<file path="src/rtl/edabk_uart_transceiver_define.svh">
// Build-time defaults for the UART transceiver blocks.
`ifndef EDABK_UART_TRANSCEIVER_DEFINE_SVH
`define EDABK_UART_TRANSCEIVER_DEFINE_SVH

`define CFG_CLK_DIV    16
`define CFG_DATA_WIDTH 8

`endif

</file>
<file path="src/rtl/edabk_uart_pkg.sv">
// Shared UART constants: parity mode selectors and frame length helper.
package edabk_uart_pkg;

  localparam int PAR_MODE_EVEN = 0;
  localparam int PAR_MODE_ODD  = 1;

  // start + payload + optional parity + stop
  function automatic int frame_len(input int data_width, input int parity_en);
    return data_width + 2 + parity_en;
  endfunction

endpackage

</file>
<file path="src/rtl/edabk_baud_tick_counter.sv">
// Free-running bit timer: counts 0..CLK_DIV-1 while enabled, ticks on the last count.
module edabk_baud_tick_counter #(
  parameter int CLK_DIV = 16
) (
  input  logic bclk,
  input  logic reset_n,
  input  logic enable,
  input  logic restart,
  output logic tick
);

  localparam int CNT_W = (CLK_DIV > 1) ? $clog2(CLK_DIV) : 1;
  localparam logic [CNT_W-1:0] CNT_MAX = CNT_W'(CLK_DIV - 1);

  logic [CNT_W-1:0] count_reg;

  always_ff @(posedge bclk or negedge reset_n) begin
    if (!reset_n) begin
      count_reg <= '0;
    end else if (restart) begin
      count_reg <= '0;
    end else if (enable) begin
      count_reg <= (count_reg == CNT_MAX) ? '0 : count_reg + CNT_W'(1);
    end
  end

  assign tick = enable && (count_reg == CNT_MAX);

endmodule

</file>
<file path="src/rtl/edabk_transmitter_datapath.sv">
// UART transmit datapath: frame shift register, bits-left counter and bit timer.
`include "edabk_uart_transceiver_define.svh"

module edabk_transmitter_datapath
  import edabk_uart_pkg::*;
#(
  parameter int CLK_DIV    = `CFG_CLK_DIV,
  parameter int DATA_WIDTH = `CFG_DATA_WIDTH,
  parameter int PARITY_EN  = 0,
  parameter int PARITY_ODD = 0
) (
  input  logic                  bclk,
  input  logic                  reset_n,
  input  logic [DATA_WIDTH-1:0] data_in,
  input  logic                  load,
  input  logic                  shift,
  input  logic                  clear,
  output logic                  tx,
  output logic                  done,
  output logic                  busy
);

  localparam int FRAME_LEN = frame_len(DATA_WIDTH, PARITY_EN);
  localparam int BL_W      = $clog2(FRAME_LEN + 1);

  logic [FRAME_LEN-1:0] frame_reg;
  logic [FRAME_LEN-1:0] load_frame;
  logic [BL_W-1:0]      bits_left_reg;
  logic                 busy_reg;
  logic                 last_shift;
  logic                 timer_restart;
  logic                 tick;

  generate
    if (PARITY_EN != 0) begin : g_parity
      logic par_bit;
      assign par_bit    = (^data_in) ^ (PARITY_ODD == PAR_MODE_ODD);
      assign load_frame = {1'b1, par_bit, data_in, 1'b0};
    end else begin : g_no_parity
      assign load_frame = {1'b1, data_in, 1'b0};
    end
  endgenerate

  assign last_shift    = shift && busy_reg && (bits_left_reg == BL_W'(1));
  // Every path that leaves or re-enters a frame realigns the timer to bit start.
  assign timer_restart = load || clear || last_shift;

  edabk_baud_tick_counter #(
    .CLK_DIV (CLK_DIV)
  ) u_baud_tick_counter (
    .bclk    (bclk),
    .reset_n (reset_n),
    .enable  (busy_reg),
    .restart (timer_restart),
    .tick    (tick)
  );

  always_ff @(posedge bclk or negedge reset_n) begin
    if (!reset_n) begin
      frame_reg     <= '1;
      bits_left_reg <= '0;
      busy_reg      <= 1'b0;
    end else if (load) begin
      frame_reg     <= load_frame;
      bits_left_reg <= BL_W'(FRAME_LEN);
      busy_reg      <= 1'b1;
    end else if (clear) begin
      frame_reg     <= '1;
      bits_left_reg <= '0;
      busy_reg      <= 1'b0;
    end else if (shift && busy_reg) begin
      if (last_shift) begin
        frame_reg     <= '1;
        bits_left_reg <= '0;
        busy_reg      <= 1'b0;
      end else begin
        frame_reg     <= {1'b1, frame_reg[FRAME_LEN-1:1]};
        bits_left_reg <= bits_left_reg - BL_W'(1);
      end
    end
  end

  assign tx   = frame_reg[0];
  assign done = tick;
  assign busy = busy_reg;

endmodule

</file>
<file path="config.mk">
export PLATFORM = ihp-sg13g2
export DESIGN_NAME = edabk_transmitter_datapath
export DESIGN_NICKNAME = d
export VERILOG_FILES = /design/src/rtl/edabk_uart_pkg.sv /design/src/rtl/edabk_baud_tick_counter.sv /design/src/rtl/edabk_transmitter_datapath.sv
export VERILOG_INCLUDE_DIRS = /design/src /design/src/rtl
export SDC_FILE = /design/constraint.sdc
export NUM_CORES = 1
export LEC_CHECK = 0
export BUFFER_PORTS_ARGS = -buffer_cell sg13g2_buf_2
export CAP_MARGIN = 20
export CORE_AREA = 18 18 81 84
export DETAILED_ROUTE_END_ITERATION = 8
export DIE_AREA = 0 0 99 102
export HOLD_SLACK_MARGIN = 0.06
export PLACE_DENSITY = 0.69
export SYNTH_ARGS = -nofsm -noshare
export SYNTH_HDL_FRONTEND = slang
export SYNTH_HIERARCHICAL = 1
export SYNTH_SLANG_ARGS = --single-unit
</file>
<file path="constraint.sdc">
create_clock -name bclk -period 0.8 [get_ports bclk]
set_input_delay 0 -clock bclk [delete_from_list [all_inputs] [get_ports bclk]]
set_output_delay 0 -clock bclk [all_outputs]
set_load 0.01 [all_outputs]
</file>
<file path="ihp-sg13g2_excerpts/config.mk">
# Excerpt of ihp-sg13g2/config.mk
# A value set with ?= is a default, which the design's own settings replace.
export DONT_USE_CELLS += \
sg13g2_lgcp_1 \
sg13g2_sighold \
sg13g2_slgcp_1 \
sg13g2_dfrbp_2
export IO_PLACER_V ?= Metal2
export IO_PLACER_H ?= Metal3
export MIN_ROUTING_LAYER    ?= Metal2
export MAX_ROUTING_LAYER    ?= Metal5
</file>
<file path="ihp-sg13g2_excerpts/tech.lef">
# Excerpt of ihp-sg13g2/lef/sg13g2_tech.lef
LAYER Metal1
  TYPE ROUTING ;
  DIRECTION HORIZONTAL ;
  PITCH 0.42 ;
  WIDTH 0.16 ;
END Metal1
LAYER Metal2
  TYPE ROUTING ;
  DIRECTION VERTICAL ;
  PITCH 0.48 ;
  WIDTH 0.20 ;
END Metal2
LAYER Metal3
  TYPE ROUTING ;
  DIRECTION HORIZONTAL ;
  PITCH 0.42 ;
  WIDTH 0.20 ;
END Metal3
LAYER Metal4
  TYPE ROUTING ;
  DIRECTION VERTICAL ;
  PITCH 0.48 ;
  WIDTH 0.20 ;
END Metal4
LAYER Metal5
  TYPE ROUTING ;
  DIRECTION HORIZONTAL ;
  PITCH 0.42 ;
  WIDTH 0.20 ;
END Metal5
# Excerpt of ihp-sg13g2/lef/sg13g2_stdcell.lef
SITE CoreSite
  CLASS CORE ;
  SIZE 0.48 BY 3.78 ;
END CoreSite
</file>
<file path="ihp-sg13g2_excerpts/setRC.tcl">
# Excerpt of ihp-sg13g2/setRC.tcl
# Resistance in kohm and capacitance in pF, per um of wire. Final timing uses extracted values instead.
set_layer_rc -layer Metal2 -resistance 2.53519E-03 -capacitance 1.69121E-04
set_layer_rc -layer Metal3 -resistance 1.54329E-03 -capacitance 1.82832E-04
set_layer_rc -layer Metal4 -resistance 6.31424E-04 -capacitance 1.66454E-04
set_layer_rc -layer Metal5 -resistance 6.84051E-04 -capacitance 8.57431E-05
set_wire_rc -signal -resistance 2.07259E-03 -capacitance 1.73072E-04
set_wire_rc -clock -resistance 2.48603E-03 -capacitance 1.44812E-04
</file>
<file path="ihp-sg13g2_excerpts/cells.lib">
/* Excerpt of the cell library that the flow read, with its values unchanged. It holds, for a
   selection of cell families, the type with the most total area after synthesis of the first run.
   It also covers part of the worst setup path after synthesis of the first run. Some of that path's
   arcs have their delay table, with only the index points near the path's slews and loads. The
   other tables are samples, cut to their first index points. Everything else is left out. */
/* ihp-sg13g2/lib/sg13g2_stdcell_typ_1p20V_25C.lib */
library (sg13g2_stdcell_typ_1p20V_25C) {
  delay_model : table_lookup;
  capacitive_load_unit (1,pf);
  leakage_power_unit : "1pW";
  time_unit : "1ns";
  voltage_unit : "1V";
  nom_temperature : 25;
  nom_voltage : 1.2;
  operating_conditions (sg13g2_stdcell_typ_1p20V_25C) {
    process : 1;
    temperature : 25;
    voltage : 1.2;
  }
  lu_table_template (TIMING_DELAY_7x7ds1) {
    variable_1 : input_net_transition;
    variable_2 : total_output_net_capacitance;
  }
  power_lut_template (passive_POWER_7x1ds1) {
    variable_1 : input_transition_time;
  }
  cell (sg13g2_a22oi_1) {
    area : 10.8486;
    cell_leakage_power : 138.865;
    pin (Y) {
      direction : "output";
      function : "!((A1*A2)+(B1*B2))";
      max_capacitance : 0.3;
    }
    pin (A1) {
      direction : "input";
      capacitance : 0.00310361;
    }
    pin (A2) {
      direction : "input";
      capacitance : 0.00309569;
    }
    pin (B1) {
      direction : "input";
      capacitance : 0.00303787;
    }
    pin (B2) {
      direction : "input";
      capacitance : 0.00301539;
    }
  }
  cell (sg13g2_buf_4) {
    area : 14.5152;
    pin (X) {
      direction : "output";
      function : "A";
      max_capacitance : 1.2;
      timing () {
        related_pin : "A";
        timing_sense : positive_unate;
        timing_type : combinational;
        cell_fall (TIMING_DELAY_7x7ds1) {
          index_1 ("0.0186, 0.0966, 0.174");
          index_2 ("0.001, 0.0936, 0.156");
          values ( \
            "0.0624446, 0.126646, 0.162059", \
            "0.0998451, 0.165055, 0.200625", \
            "0.124525, 0.191821, 0.227359" \
          );
        }
      }
    }
    pin (A) {
      direction : "input";
      capacitance : 0.00370215;
    }
  }
  cell (sg13g2_dfrbpq_1) {
    area : 48.9888;
    cell_leakage_power : 510.516;
    pin (Q) {
      direction : "output";
      function : "IQ";
      max_capacitance : 0.3;
      timing () {
        related_pin : "CLK";
        timing_sense : non_unate;
        timing_type : rising_edge;
        cell_rise (TIMING_DELAY_7x7ds1) {
          index_1 ("0.0186, 0.0966");
          index_2 ("0.0234, 0.039");
          values ( \
            "0.221556, 0.264872", \
            "0.259702, 0.303134" \
          );
        }
      }
    }
    pin (CLK) {
      direction : "input";
      capacitance : 0.00276968;
      internal_power () {
        rise_power (passive_POWER_7x1ds1) {
          index_1 ("0.0186, 0.0966, 0.174");
          values ( \
            "0.0110468, 0.0106605, 0.0106869" \
          );
        }
      }
    }
    pin (D) {
      direction : "input";
      capacitance : 0.00141962;
    }
    pin (RESET_B) {
      direction : "input";
      capacitance : 0.00508666;
    }
    ff (IQ,IQN) {
      clear : "RESET_B'";
      clocked_on : "CLK";
      next_state : "D";
    }
  }
  cell (sg13g2_nand2_1) {
    area : 7.2576;
    pin (Y) {
      direction : "output";
      function : "!(A*B)";
      max_capacitance : 0.3;
      timing () {
        related_pin : "B";
        timing_sense : negative_unate;
        timing_type : combinational;
        cell_rise (TIMING_DELAY_7x7ds1) {
          index_1 ("0.0186, 0.0966");
          index_2 ("0.001, 0.0234");
          values ( \
            "0.0264791, 0.090237", \
            "0.0522366, 0.133473" \
          );
        }
      }
    }
    pin (A) {
      direction : "input";
      capacitance : 0.00288593;
    }
    pin (B) {
      direction : "input";
      capacitance : 0.00297812;
    }
  }
  cell (sg13g2_nand2_2) {
    area : 10.8864;
    pin (Y) {
      direction : "output";
      function : "!(A*B)";
      max_capacitance : 0.6;
      timing () {
        related_pin : "B";
        timing_sense : negative_unate;
        timing_type : combinational;
        cell_fall (TIMING_DELAY_7x7ds1) {
          index_1 ("0.0966, 0.174");
          index_2 ("0.001, 0.0468, 0.078");
          values ( \
            "0.0573555, 0.170153, 0.237361", \
            "0.0707263, 0.201703, 0.271956" \
          );
        }
      }
    }
    pin (A) {
      direction : "input";
      capacitance : 0.00559162;
    }
    pin (B) {
      direction : "input";
      capacitance : 0.00571313;
    }
  }
  cell (sg13g2_nand4_1) {
    area : 10.8864;
    cell_leakage_power : 91.5718;
    pin (Y) {
      direction : "output";
      function : "!(A*B*C*D)";
      max_capacitance : 0.3;
    }
    pin (A) {
      direction : "input";
      capacitance : 0.00287103;
    }
    pin (B) {
      direction : "input";
      capacitance : 0.00301034;
    }
    pin (C) {
      direction : "input";
      capacitance : 0.00302907;
    }
    pin (D) {
      direction : "input";
      capacitance : 0.00299934;
    }
  }
  cell (sg13g2_nor2_1) {
    area : 7.2576;
    pin (Y) {
      direction : "output";
      function : "!(A+B)";
      max_capacitance : 0.3;
      timing () {
        related_pin : "A";
        timing_sense : negative_unate;
        timing_type : combinational;
        cell_fall (TIMING_DELAY_7x7ds1) {
          index_1 ("0.0186, 0.0966");
          index_2 ("0.001, 0.0234, 0.039");
          values ( \
            "0.025147, 0.0766595, 0.111257", \
            "0.0514367, 0.123247, 0.160424" \
          );
        }
      }
    }
    pin (A) {
      direction : "input";
      capacitance : 0.00304068;
    }
    pin (B) {
      direction : "input";
      capacitance : 0.00291906;
    }
  }
  cell (sg13g2_or4_1) {
    area : 14.5152;
    pin (X) {
      direction : "output";
      function : "(A+B+C+D)";
      max_capacitance : 0.3;
      timing () {
        related_pin : "D";
        timing_sense : positive_unate;
        timing_type : combinational;
        cell_fall (TIMING_DELAY_7x7ds1) {
          index_1 ("0.0966, 0.174");
          index_2 ("0.001, 0.0234");
          values ( \
            "0.166576, 0.253652", \
            "0.190548, 0.278023" \
          );
        }
      }
    }
    pin (A) {
      direction : "input";
      capacitance : 0.00258785;
    }
    pin (B) {
      direction : "input";
      capacitance : 0.00249715;
    }
    pin (C) {
      direction : "input";
      capacitance : 0.00246439;
    }
    pin (D) {
      direction : "input";
      capacitance : 0.00238229;
    }
  }
}
</file>
==> Word level (Yosys, flattened, before mapping) <==
Index checks and enable logic that the tools add are counted.
{ "word_totals": {"register_bits": 19, "latch_bits": 0, "mem_bits_rw": 0, "romBits": 0, "in_bits": 13, "output_inout_bits": 3, "elab_cells": 32, "n_memories": 0} }
{ "op_classes": {"add_sub_neg": 2, "n_mul": 0, "n_div": 0, "n_lt_le_gt_ge": 0, "eq_ne": 2, "shift": 0, "n_mux": 15, "n_bitwise": 0, "n_reduce_logical": 9} }
{ "op_table": {"columns": ["op", "n"], "rows": [
  ["$mux W10", 3],
  ["$mux W4", 7],
  ["$mux W9", 1],
  ["$reduce_bool A3 Y1", 2],
  ["$add A4 B1 Y4 const B", 1],
  ["$eq A4 B1 Y1 const B", 1],
  ["$eq A4 B4 Y1 const B", 1],
  ["$mux W1", 4],
  ["$sub A4 B1 Y4 const B", 1],
  ["$logic_and A1 B1 Y1", 3],
  ["$logic_or A1 B1 Y1", 2],
  ["$reduce_and A2 Y1", 1],
  ["$reduce_bool A2 Y1", 1]
]} }

==> Logic depth before layout (Yosys ltp) <==
Gate-level depths: netlist of the first run.
{ "depth": {"depth_word": 6, "ltp_mapped": 5, "mapped_depth_nobuf": 4} }

==> Cells and area by module <==
Netlist of the first run, hierarchy kept.
{ "modules_own_cells": {"columns": ["mod", "n_inst", "cells_each", "area_each_um2", "seq_area_each_um2"], "rows": [
  ["edabk_transmitter_datapath", 1, 75, 1244.4, 685.8],
  ["edabk_baud_tick_counter", 1, 17, 324.8, 196.0]
]} }

==> Worst setup path before layout of the first run <==
OpenSTA, ideal clock, no wires.
{ "synth_path": {"path_type": "reg2reg", "from": "register busy_reg, in the netlist busy", "to": "register u_baud_tick_counter.count_reg[0]", "setup_ns": 0.120, "arrival_ns": 0.757, "required_ns": 0.680, "path_slack_ns": -0.077, "stages_incl_launch_ff": 6, "path_buffers": 1, "period_less_slack_ns": 0.877, "cell_sequence": "dfrbpq_1 > nand2_2 > or4_1 > buf_4 > nand2_1 > nor2_1"} }
{ "synth_via": {"elab_chain_len": 4, "word_cells_on_any_way": 5, "classes_between": "1 x mux; 4 x reduce/logical"} }
{ "synth_lines": {"columns": ["item", "line_no", "source"], "rows": [
  ["from (decl)", "edabk_transmitter_datapath.sv:29", "logic busy_reg;"],
  ["from (signal assigned)", "edabk_transmitter_datapath.sv:62", "busy_reg <= 1'b0;"],
  ["from (signal assigned)", "edabk_transmitter_datapath.sv:66", "busy_reg <= 1'b1;"],
  ["from (signal assigned)", "edabk_transmitter_datapath.sv:70", "busy_reg <= 1'b0;"],
  ["$logic_and A1 B1 Y1 * (2 in series)", "edabk_transmitter_datapath.sv:44", "assign last_shift = shift && busy_reg && (bits_left_reg == BL_W'(1));"],
  ["$logic_or A1 B1 Y1 *", "edabk_transmitter_datapath.sv:46", "assign timer_restart = load || clear || last_shift;"],
  ["net timer_restart", "edabk_transmitter_datapath.sv:31", "logic timer_restart;"],
  ["$mux W4 or $reduce_bool A2 Y1 (tied branches)", null, null],
  ["to (signal assigned)", "edabk_baud_tick_counter.sv:23", "count_reg <= (count_reg == CNT_MAX) ? '0 : count_reg + CNT_W'(1);"],
  ["to (decl)", "edabk_baud_tick_counter.sv:15", "logic [CNT_W-1:0] count_reg;"]
]} }
Mark *: on every way through the listed nets, which the timed path passes. The rest lies on a longest branch.
A chain may end at the register's enable or synchronous reset.

==> Worst setup path after layout of the first run <==
{ "layout_path": {"from": "register busy_reg, in the netlist busy", "to": "register frame_reg[0]"} }
{ "layout_via": {"elab_chain_len": 6, "word_cells_on_any_way": 7, "classes_between": "4 x mux; 3 x reduce/logical"} }
{ "layout_lines": {"columns": ["item", "line_no", "source"], "rows": [
  ["$logic_and A1 B1 Y1 *", "edabk_transmitter_datapath.sv:44, edabk_transmitter_datapath.sv:71", null],
  ["$logic_and A1 B1 Y1", "edabk_transmitter_datapath.sv:44", null],
  ["$mux W9", "edabk_transmitter_datapath.sv:72", "if (last_shift) begin"],
  ["$mux W10", "edabk_transmitter_datapath.sv:71", "end else if (shift && busy_reg) begin"],
  ["$mux W10", "edabk_transmitter_datapath.sv:67", "end else if (clear) begin"],
  ["$mux W10", "edabk_transmitter_datapath.sv:63", "end else if (load) begin"],
  ["to (signal assigned)", "edabk_transmitter_datapath.sv:64", "frame_reg <= load_frame;"],
  ["to (signal assigned)", "edabk_transmitter_datapath.sv:77", "frame_reg <= {1'b1, frame_reg[FRAME_LEN-1:1]};"],
  ["to (decl)", "edabk_transmitter_datapath.sv:26", "logic [FRAME_LEN-1:0] frame_reg;"]
]} }
Every way passes the cells marked *; elsewhere a longest branch is shown, timed or not. The select of a mux whose other input is x is not followed.

==> The excerpt's cells in the synthesized netlist of the first run <==
{ "synth_cell_usage": {"columns": ["cell_type", "n", "area_um2"], "rows": [
  ["dfrbpq_1", 18, 881.8],
  ["nand4_1", 9, 98.0],
  ["nand2_1", 12, 87.1],
  ["a22oi_1", 8, 86.8],
  ["nor2_1", 5, 36.3],
  ["nand2_2", 2, 21.8],
  ["buf_4", 1, 14.5],
  ["or4_1", 1, 14.5],
  ["types not in the excerpt (14)", 36, 328.4],
  ["total", 92, 1569.2]
]} }

==> Worst setup path after synthesis of the first run, arc by arc <==
OpenSTA, ideal clock, no wires.
{ "synth_launch": {"path_type": "reg2reg", "launch_clock_arrival_ns": 0.0000} }
{ "synth_arcs": {"columns": ["cell_type", "pins", "edges", "input_slew_ns", "load_pF", "arc_delay_ns", "t_out_ns"], "rows": [
  ["dfrbpq_1", "CLK to Q", "rise to rise", 0.0000, 0.0335, 0.2405, 0.2405],
  ["nand2_2", "B to Y", "rise to fall", 0.1435, 0.0266, 0.1347, 0.3751],
  ["or4_1", "D to X", "fall to fall", 0.1004, 0.0036, 0.1777, 0.5528],
  ["buf_4", "A to X", "fall to fall", 0.0440, 0.0291, 0.0942, 0.6470],
  ["nand2_1", "B to Y", "fall to rise", 0.0375, 0.0120, 0.0663, 0.7132],
  ["nor2_1", "A to Y", "rise to fall", 0.0709, 0.0014, 0.0440, 0.7573]
]} }
{ "synth_capture": {"arrival_ns": 0.7573, "required_ns": 0.6800, "path_slack_ns": -0.0772} }

==> impl_metrics.tcl, run 1 <==
set metrics [dict create \
    grt_start_max_net_pins 9 \
    wl_per_cell_um 22.9 \
    root_buffer "buf_2" \
    synth_xor_area_share_pct 6.48 \
    gp_congestion 0.479 \
    grt_pass1_vias 795 \
    finalInstanceArea_sq_mm 0.00211 \
    path_cells "nand2_2 -> or4_1 -> buf_4 -> nand4_1 -> nand2_1" \
    antenna_found_initial 0 \
    netlist_area_sq_mm 0.00157 \
    place_ws_ps -1.48 \
    vias 769 \
    grt_use_metal4_pct 0.141 \
    fin_worst_skew_ps 13.9 \
    status "finished with violations" \
    tightest_slew_ps 208 \
    cp_max_fo 8 \
    synth-simple-area-share_pct 22.9 \
    muxShareOfSynthArea_pct 0 \
    cts_tree "built" \
    dieArea_sq_mm 0.0101 \
    synth_top_area_share_pct 56.2 \
    num_antenna_cells 0 \
    avgSynthCellArea_sq_um 17.1 \
    die_w_um 99 \
    tns_ps -185 \
    grt.overflow.total 0 \
    core_area_sq_mm 0.00401 \
    ioPinCount 16 \
    maxSlewViolCount 0 \
    rsz0062_at_grt "true" \
    ys_ff_latch 18 \
    cpPeakStageDelay_ps 200 \
    cts_max_path_buffers 2 \
    finalHoldViolations 0 \
    cts.sinks 18 \
    use_metal3_pct 6.87 \
    final_layout_size_suffix_gt1_share_pct 28.3 \
    slowest_stage "dfrbpq_2" \
    vias_per_cell 5.57 \
    powerDensity_mw_per_mm2 872 \
    synthTopCellsByArea "dfrbpq_1 56%, nand4_1 6.2%, nand2_1 5.6%" \
    rows 17 \
    cp_data_arrival_time_ps 900 \
    synth_nets 105 \
    crit_path_end_kind "flop" \
    path_class "reg2reg" \
    hold_path.class "in2reg" \
    ys_types 22 \
    post-route-util_pct 52.5 \
    synthToLayoutAreaGrowth_pct 34.2 \
    final_nets 150 \
    ant_nets 0 \
    placement.io_buffers 15 \
    path_clk_slew_ps 70 \
    grtUsagemetal2_pct 12.5 \
    fmax_mhz 1210 \
    start_util_pct 39.1 \
    startpoint_type "flop" \
    synthCells 92 \
    maxCapViolations 0 \
    largest_register_ff_count 9 \
    synthFlopType "dfrbpq_1" \
    placed_area_sq_mm 0.00179 \
    clk_latency_ps 200 \
    cts_inserted_buffers 5 \
    wl_um 3160 \
    finalSetupViolCount 14 \
    dpl.hpwl_um 2030 \
    finalCritPeriodShare_pct 103 \
    synth_comb_area_leader "simple AND/OR/NAND/NOR gates" \
    drv_fanout 0 \
    die_y_um 102 \
    first_pass_iters 4 \
    fin_ws_ps -27.5 \
    top_usage_layer "Metal2" \
    yosysWarnings 4 \
    drc 0 \
    yosysTopAreaCell "dfrbpq_1" \
    worstPathRequired_ps 870 \
    finalCriticalPeriod_ps 828 \
    yosysSeqAreaShare_pct 56.2 \
    synth_most_common_cell "dfrbpq_1" \
    filler_cell_count 230 \
    peakVddDrop_v 0.00579 \
    grt_pass1_wl_um 5050 \
    grt_use_total_pct 4.74 \
    htreeDepth 2 \
    final_cells 138 \
    synthTopCellsByCount "18 x dfrbpq_1, 12 x inv_1, 12 x nand2_1" \
    synth-compound-area-share_pct 7.84 \
    first_iter_violations 65 \
    nWellTaps 0 \
    dp_cells 116 \
    leakagePower_uw 0.132 \
    slew_headroom_pct 91.7 \
    violations "setup timing" \
]
==> worst paths after layout <==
check | startpoint | to | slack (ps) | cells after the start
max reg2reg | busy$_DFFE_PN0P_ | frame_reg[0]$_DFFE_PN1P_ | -30 | 5
max | busy$_DFFE_PN0P_ | frame_reg[0]$_DFFE_PN1P_ | -30 | 5
min reg2reg | frame_reg[7]$_DFFE_PN1P_ | frame_reg[6]$_DFFE_PN1P_ | 290 | 2
min | data_in[4] | frame_reg[5]$_DFFE_PN1P_ | 60 | 4
max in group asynchronous | reset_n | bits_left_reg[3]$_DFFE_PN0P_ | 150 | 3
min in group asynchronous | reset_n | bits_left_reg[0]$_DFFE_PN0P_ | 370 | 2
==> placed cells by master, fill, tap and decap left out, types with 2 or more instances in the layout <==
| cell type | Yosys | layout |
|---|---|---|
| a22oi_1 | 8 | 8 |
| and2_1 | 3 | 3 |
| buf_1 | 2 | 9 |
| buf_2 | 1 | 24 |
| buf_4 | 1 | 2 |
| dfrbpq_1 | 18 | 16 |
| dfrbpq_2 | 0 | 2 |
| dlygate4sd3_1 | 0 | 12 |
| inv_1 | 12 | 14 |
| nand2_1 | 12 | 11 |
| nand2_2 | 2 | 3 |
| nand3_1 | 2 | 2 |
| nand4_1 | 9 | 9 |
| nor2_2 | 1 | 5 |
| o21ai_1 | 3 | 3 |
| xnor2_1 | 3 | 3 |
| xor2_1 | 4 | 4 |
==> power by group <==
part,switching [uW],total (uW),internal [uW]
Sequential,24.6,1290,1270
Combinational,94.6,202,107
Clock,198,344,145
Total,317,1840,1520
==> through the flow <==
step,hold slack [ps],total power (uW)
2_1_floorplan,81.1,1380
3_3_place_gp,177,1450
3_5_place_dp,177,1460
4_1_cts,63.8,1830
5_1_grt,60.4,1920
6_report,64.5,1840
==> metal layers <==
metal   vias up  wire length, um
Metal1      414                -
Metal2      345             1860
Metal3       10             1250
Metal4        0               54
Metal5        -                0
==> logic make-up (layout without fill, tap and decap cells) <==
| logic type | count (synthesis) | count (layout) |
|---|---|---|
| xor gates and xnor gates | 7 | 7 |
| AOI/OAI and AO/OA | 12 | 12 |
| DFF | 18 | 18 |
| and+or+nand+nor | 39 | 39 |
| buffers and inverters | 16 | 62 |
==> timing repair <==
item	4_1_cts	5_1_grt
pin swaps	1	5
hold endpoints to repair	11	0
setup endpoints to repair	7	17
setup buffers	1	1
hold buffers	12	0
gates resized for setup	0	10
==> worst max-delay path: cells and delay by family, from the launching register on <==
| family | cells | cell delay, ps |
|---|---|---|
| buffers and inverters | 1 | 110 |
| DFF | 1 | 200 |
| and+or+nand+nor | 4 | 400 |
==> area by class of cell <==
cell class / count / area, sq um / share of cell area, %
repair buffers: 42 / 479 / 22.7
clock buffers: 6 / 52.6 / 2.50
clock inverters: 2 / 10.9 / 0.517
multi-input cells: 58 / 613 / 29.1
inverters: 12 / 65.3 / 3.10
flip-flops and latches: 18 / 885 / 42.0
Note: power is estimated with default switching activity, not from simulation.
==> inputs of run 2 (changes only) <==
Settings changed: PLACE_DENSITY 0.69 to 0.67.
==> run 2 against run 1 <==
Compared with the run above:
- sequential share of layout area decreased by 0.34 points
- routed wire length is 4.5% lower
- sequential power hardly changed
- the run still ends with setup timing unresolved
- fmax is 2.7% higher
- sequential cell count unchanged
- critical path depth grew 1
==> impl_metrics.tcl, run 2 (synthesis results as in run 1) <==
set metrics [dict create \
    power.internal_uw 1510 \
    crit_path_end_kind "flop" \
    finalHoldViolations 0 \
    power_uw 1820 \
    path_cells "nand2_2 -> buf_2 -> and2_2 -> buf_1 -> a22oi_1 -> nand2_1" \
    critPathTopFamily "simple AND/OR/NAND/NOR gates" \
    hold_path.class "in2reg" \
    cts_tree "built" \
    grt_pass1_wl_um 4890 \
    synthToLayoutAreaGrowth_pct 35.0 \
    final_common_cell "buf_2" \
    place_ws_ps -29.9 \
    worstHoldStart "clear" \
    leakagePower_uw 0.129 \
    powerDensity_mw_per_mm2 860 \
    vias 768 \
    grt.overflow.total 0 \
    cts_max_path_buffers 2 \
    status "finished with violations" \
    swShare_pct 17.0 \
    worstPathRequired_ps 870 \
    grt_start_max_net_pins 9 \
    cp-startpoint "busy$_DFFE_PN0P_" \
    clk_latency_ps 190 \
    fin_ws_ps -5.52 \
    peakVddDrop_v 0.00665 \
    fin_worst_skew_ps 5.63 \
    finalCriticalPeriod_ps 806 \
    fmax_mhz 1240 \
    maxCapViolations 0 \
    path_class "reg2reg" \
    finalSetupViolCount 3 \
    final_nets 152 \
    grt_use_total_pct 4.54 \
    pwr-share-comb_pct 11.4 \
    final_layout_size_suffix_gt1_share_pct 25.9 \
    drv_fanout 0 \
    grt_pass1_vias 793 \
    tightest_slew_ps 229 \
    ioPinCount 16 \
    finalCritPeriodShare_pct 101 \
    rsz0062_at_grt "true" \
    dpl.hpwl_um 2130 \
    drc 0 \
    cp.buffers_inverters 2 \
    nWellTaps 0 \
    rows 17 \
    layout_common_cells "25 x buf_2, 17 x dfrbpq_1, 14 x inv_1, 14 x dlygate4sd3_1, 11 x nand2_1" \
    wl_per_cell_um 21.7 \
    first_pass_iters 4 \
    post-route-util_pct 52.9 \
    cpPeakStageDelay_ps 200 \
    die_y_um 102 \
    cts_inserted_buffers 5 \
    violations "setup timing" \
    path_clk_slew_ps 50 \
    ant_nets 0 \
    cp_data_arrival_time_ps 880 \
    startpoint_type "flop" \
    antenna_found_initial 0 \
    wl_um 3020 \
    dieArea_sq_mm 0.0101 \
    gp_congestion 0.468 \
    cp_max_fo 3 \
    placement.io_buffers 15 \
    pwr-share-clk_pct 17.9 \
    htreeDepth 2 \
    reg2reg_from "busy$_DFFE_PN0P_" \
    maxSlewViolCount 0 \
    p_switching_uw 310 \
    cts.sinks 18 \
    core_area_sq_mm 0.00401 \
    num_antenna_cells 0 \
    vias_per_cell 5.53 \
    die_w_um 99 \
    largest_register_ff_count 9 \
    first_iter_violations 53 \
    slowest_stage "dfrbpq_2" \
    root_buffer "buf_2" \
    start_util_pct 39.1 \
    seqPwrFrac_pct 70.7 \
    slew_headroom_pct 90.9 \
]
==> run 2: cell types whose count changed in the layout (fill, tap and decap cells not counted), sizes merged <==
cell         before  now
buf              36   35
dlygate4sd3      12   14
==> run 2: path summary, 6_finish.rpt <==
check / endpoint / slack (ps) / depth (start not counted)
worst max-delay path: frame_reg[1]$_DFFE_PN1P_ / -6 / 6
worst min-delay path: u_baud_tick_counter/count_reg[0]$_DFFE_PN0P_ / 60 / 4
worst max register to register: frame_reg[1]$_DFFE_PN1P_ / -6 / 6
worst min register to register: frame_reg[4]$_DFFE_PN1P_ / 300 / 2
max in group asynchronous: u_baud_tick_counter/count_reg[3]$_DFFE_PN0P_ / 150 / 3
min in group asynchronous: frame_reg[4]$_DFFE_PN1P_ / 350 / 2
==> run 2: area by class of cell <==
type	count	area, sq um
Fill cell	243	1890
Sequential cell	18	884
Multi-Input combinational cell	58	601
Timing Repair Buffer	44	513
Inverter	12	65.3
Clock buffer	5	45.4
Clock inverter	2	10.9
==> run 2: tightest hold or removal path, stage by stage <==
cell and delay (ps):
buf_2 70, nor2_2 60, nand2_2 50, nor2_1 40
==> run 2: repair_timing <==
action / CTS / global route
hold buffers: 13 / 1
pin swaps: 2 / 4
setup buffers: 2 / 0
endpoints found under the setup margin: 12 / 15
gates resized for setup: 4 / 3
hold endpoints to repair: 13 / 1
==> run 2: stage by stage <==
step	setup TNS (ps)	cells	hold WS [ps]	instance area, sq um
finish	-11.7	139	62.3	2120
global route	-473	139	78.7	2120
CTS	-60.0	138	61.3	2090
detailed placement	-90.2	116	185	1780
global placement	0	116	180	1780
floorplan	-0.621	92	81.1	1570
==> run 2: routing by layer <==
metal	vias to the layer above	GRT usage (%)	share of wire (%)	wire, um
Metal4	0	0	2.9	86
Metal2	336	11.8	56	1680
Metal5	-	0	0	0
Metal1	416	-	-	-
Metal3	16	6.87	41	1250
==> run 2: power by group through the flow <==
stage / Clock [uW] / Sequential, uW / Combinational [uW]
finish: 326 / 1290 / 207
global route: 378 / 1290 / 227
CTS: 340 / 1290 / 200
detailed placement: 0 / 1310 / 152
global placement: 0 / 1300 / 148
floorplan: 0 / 1310 / 77.9
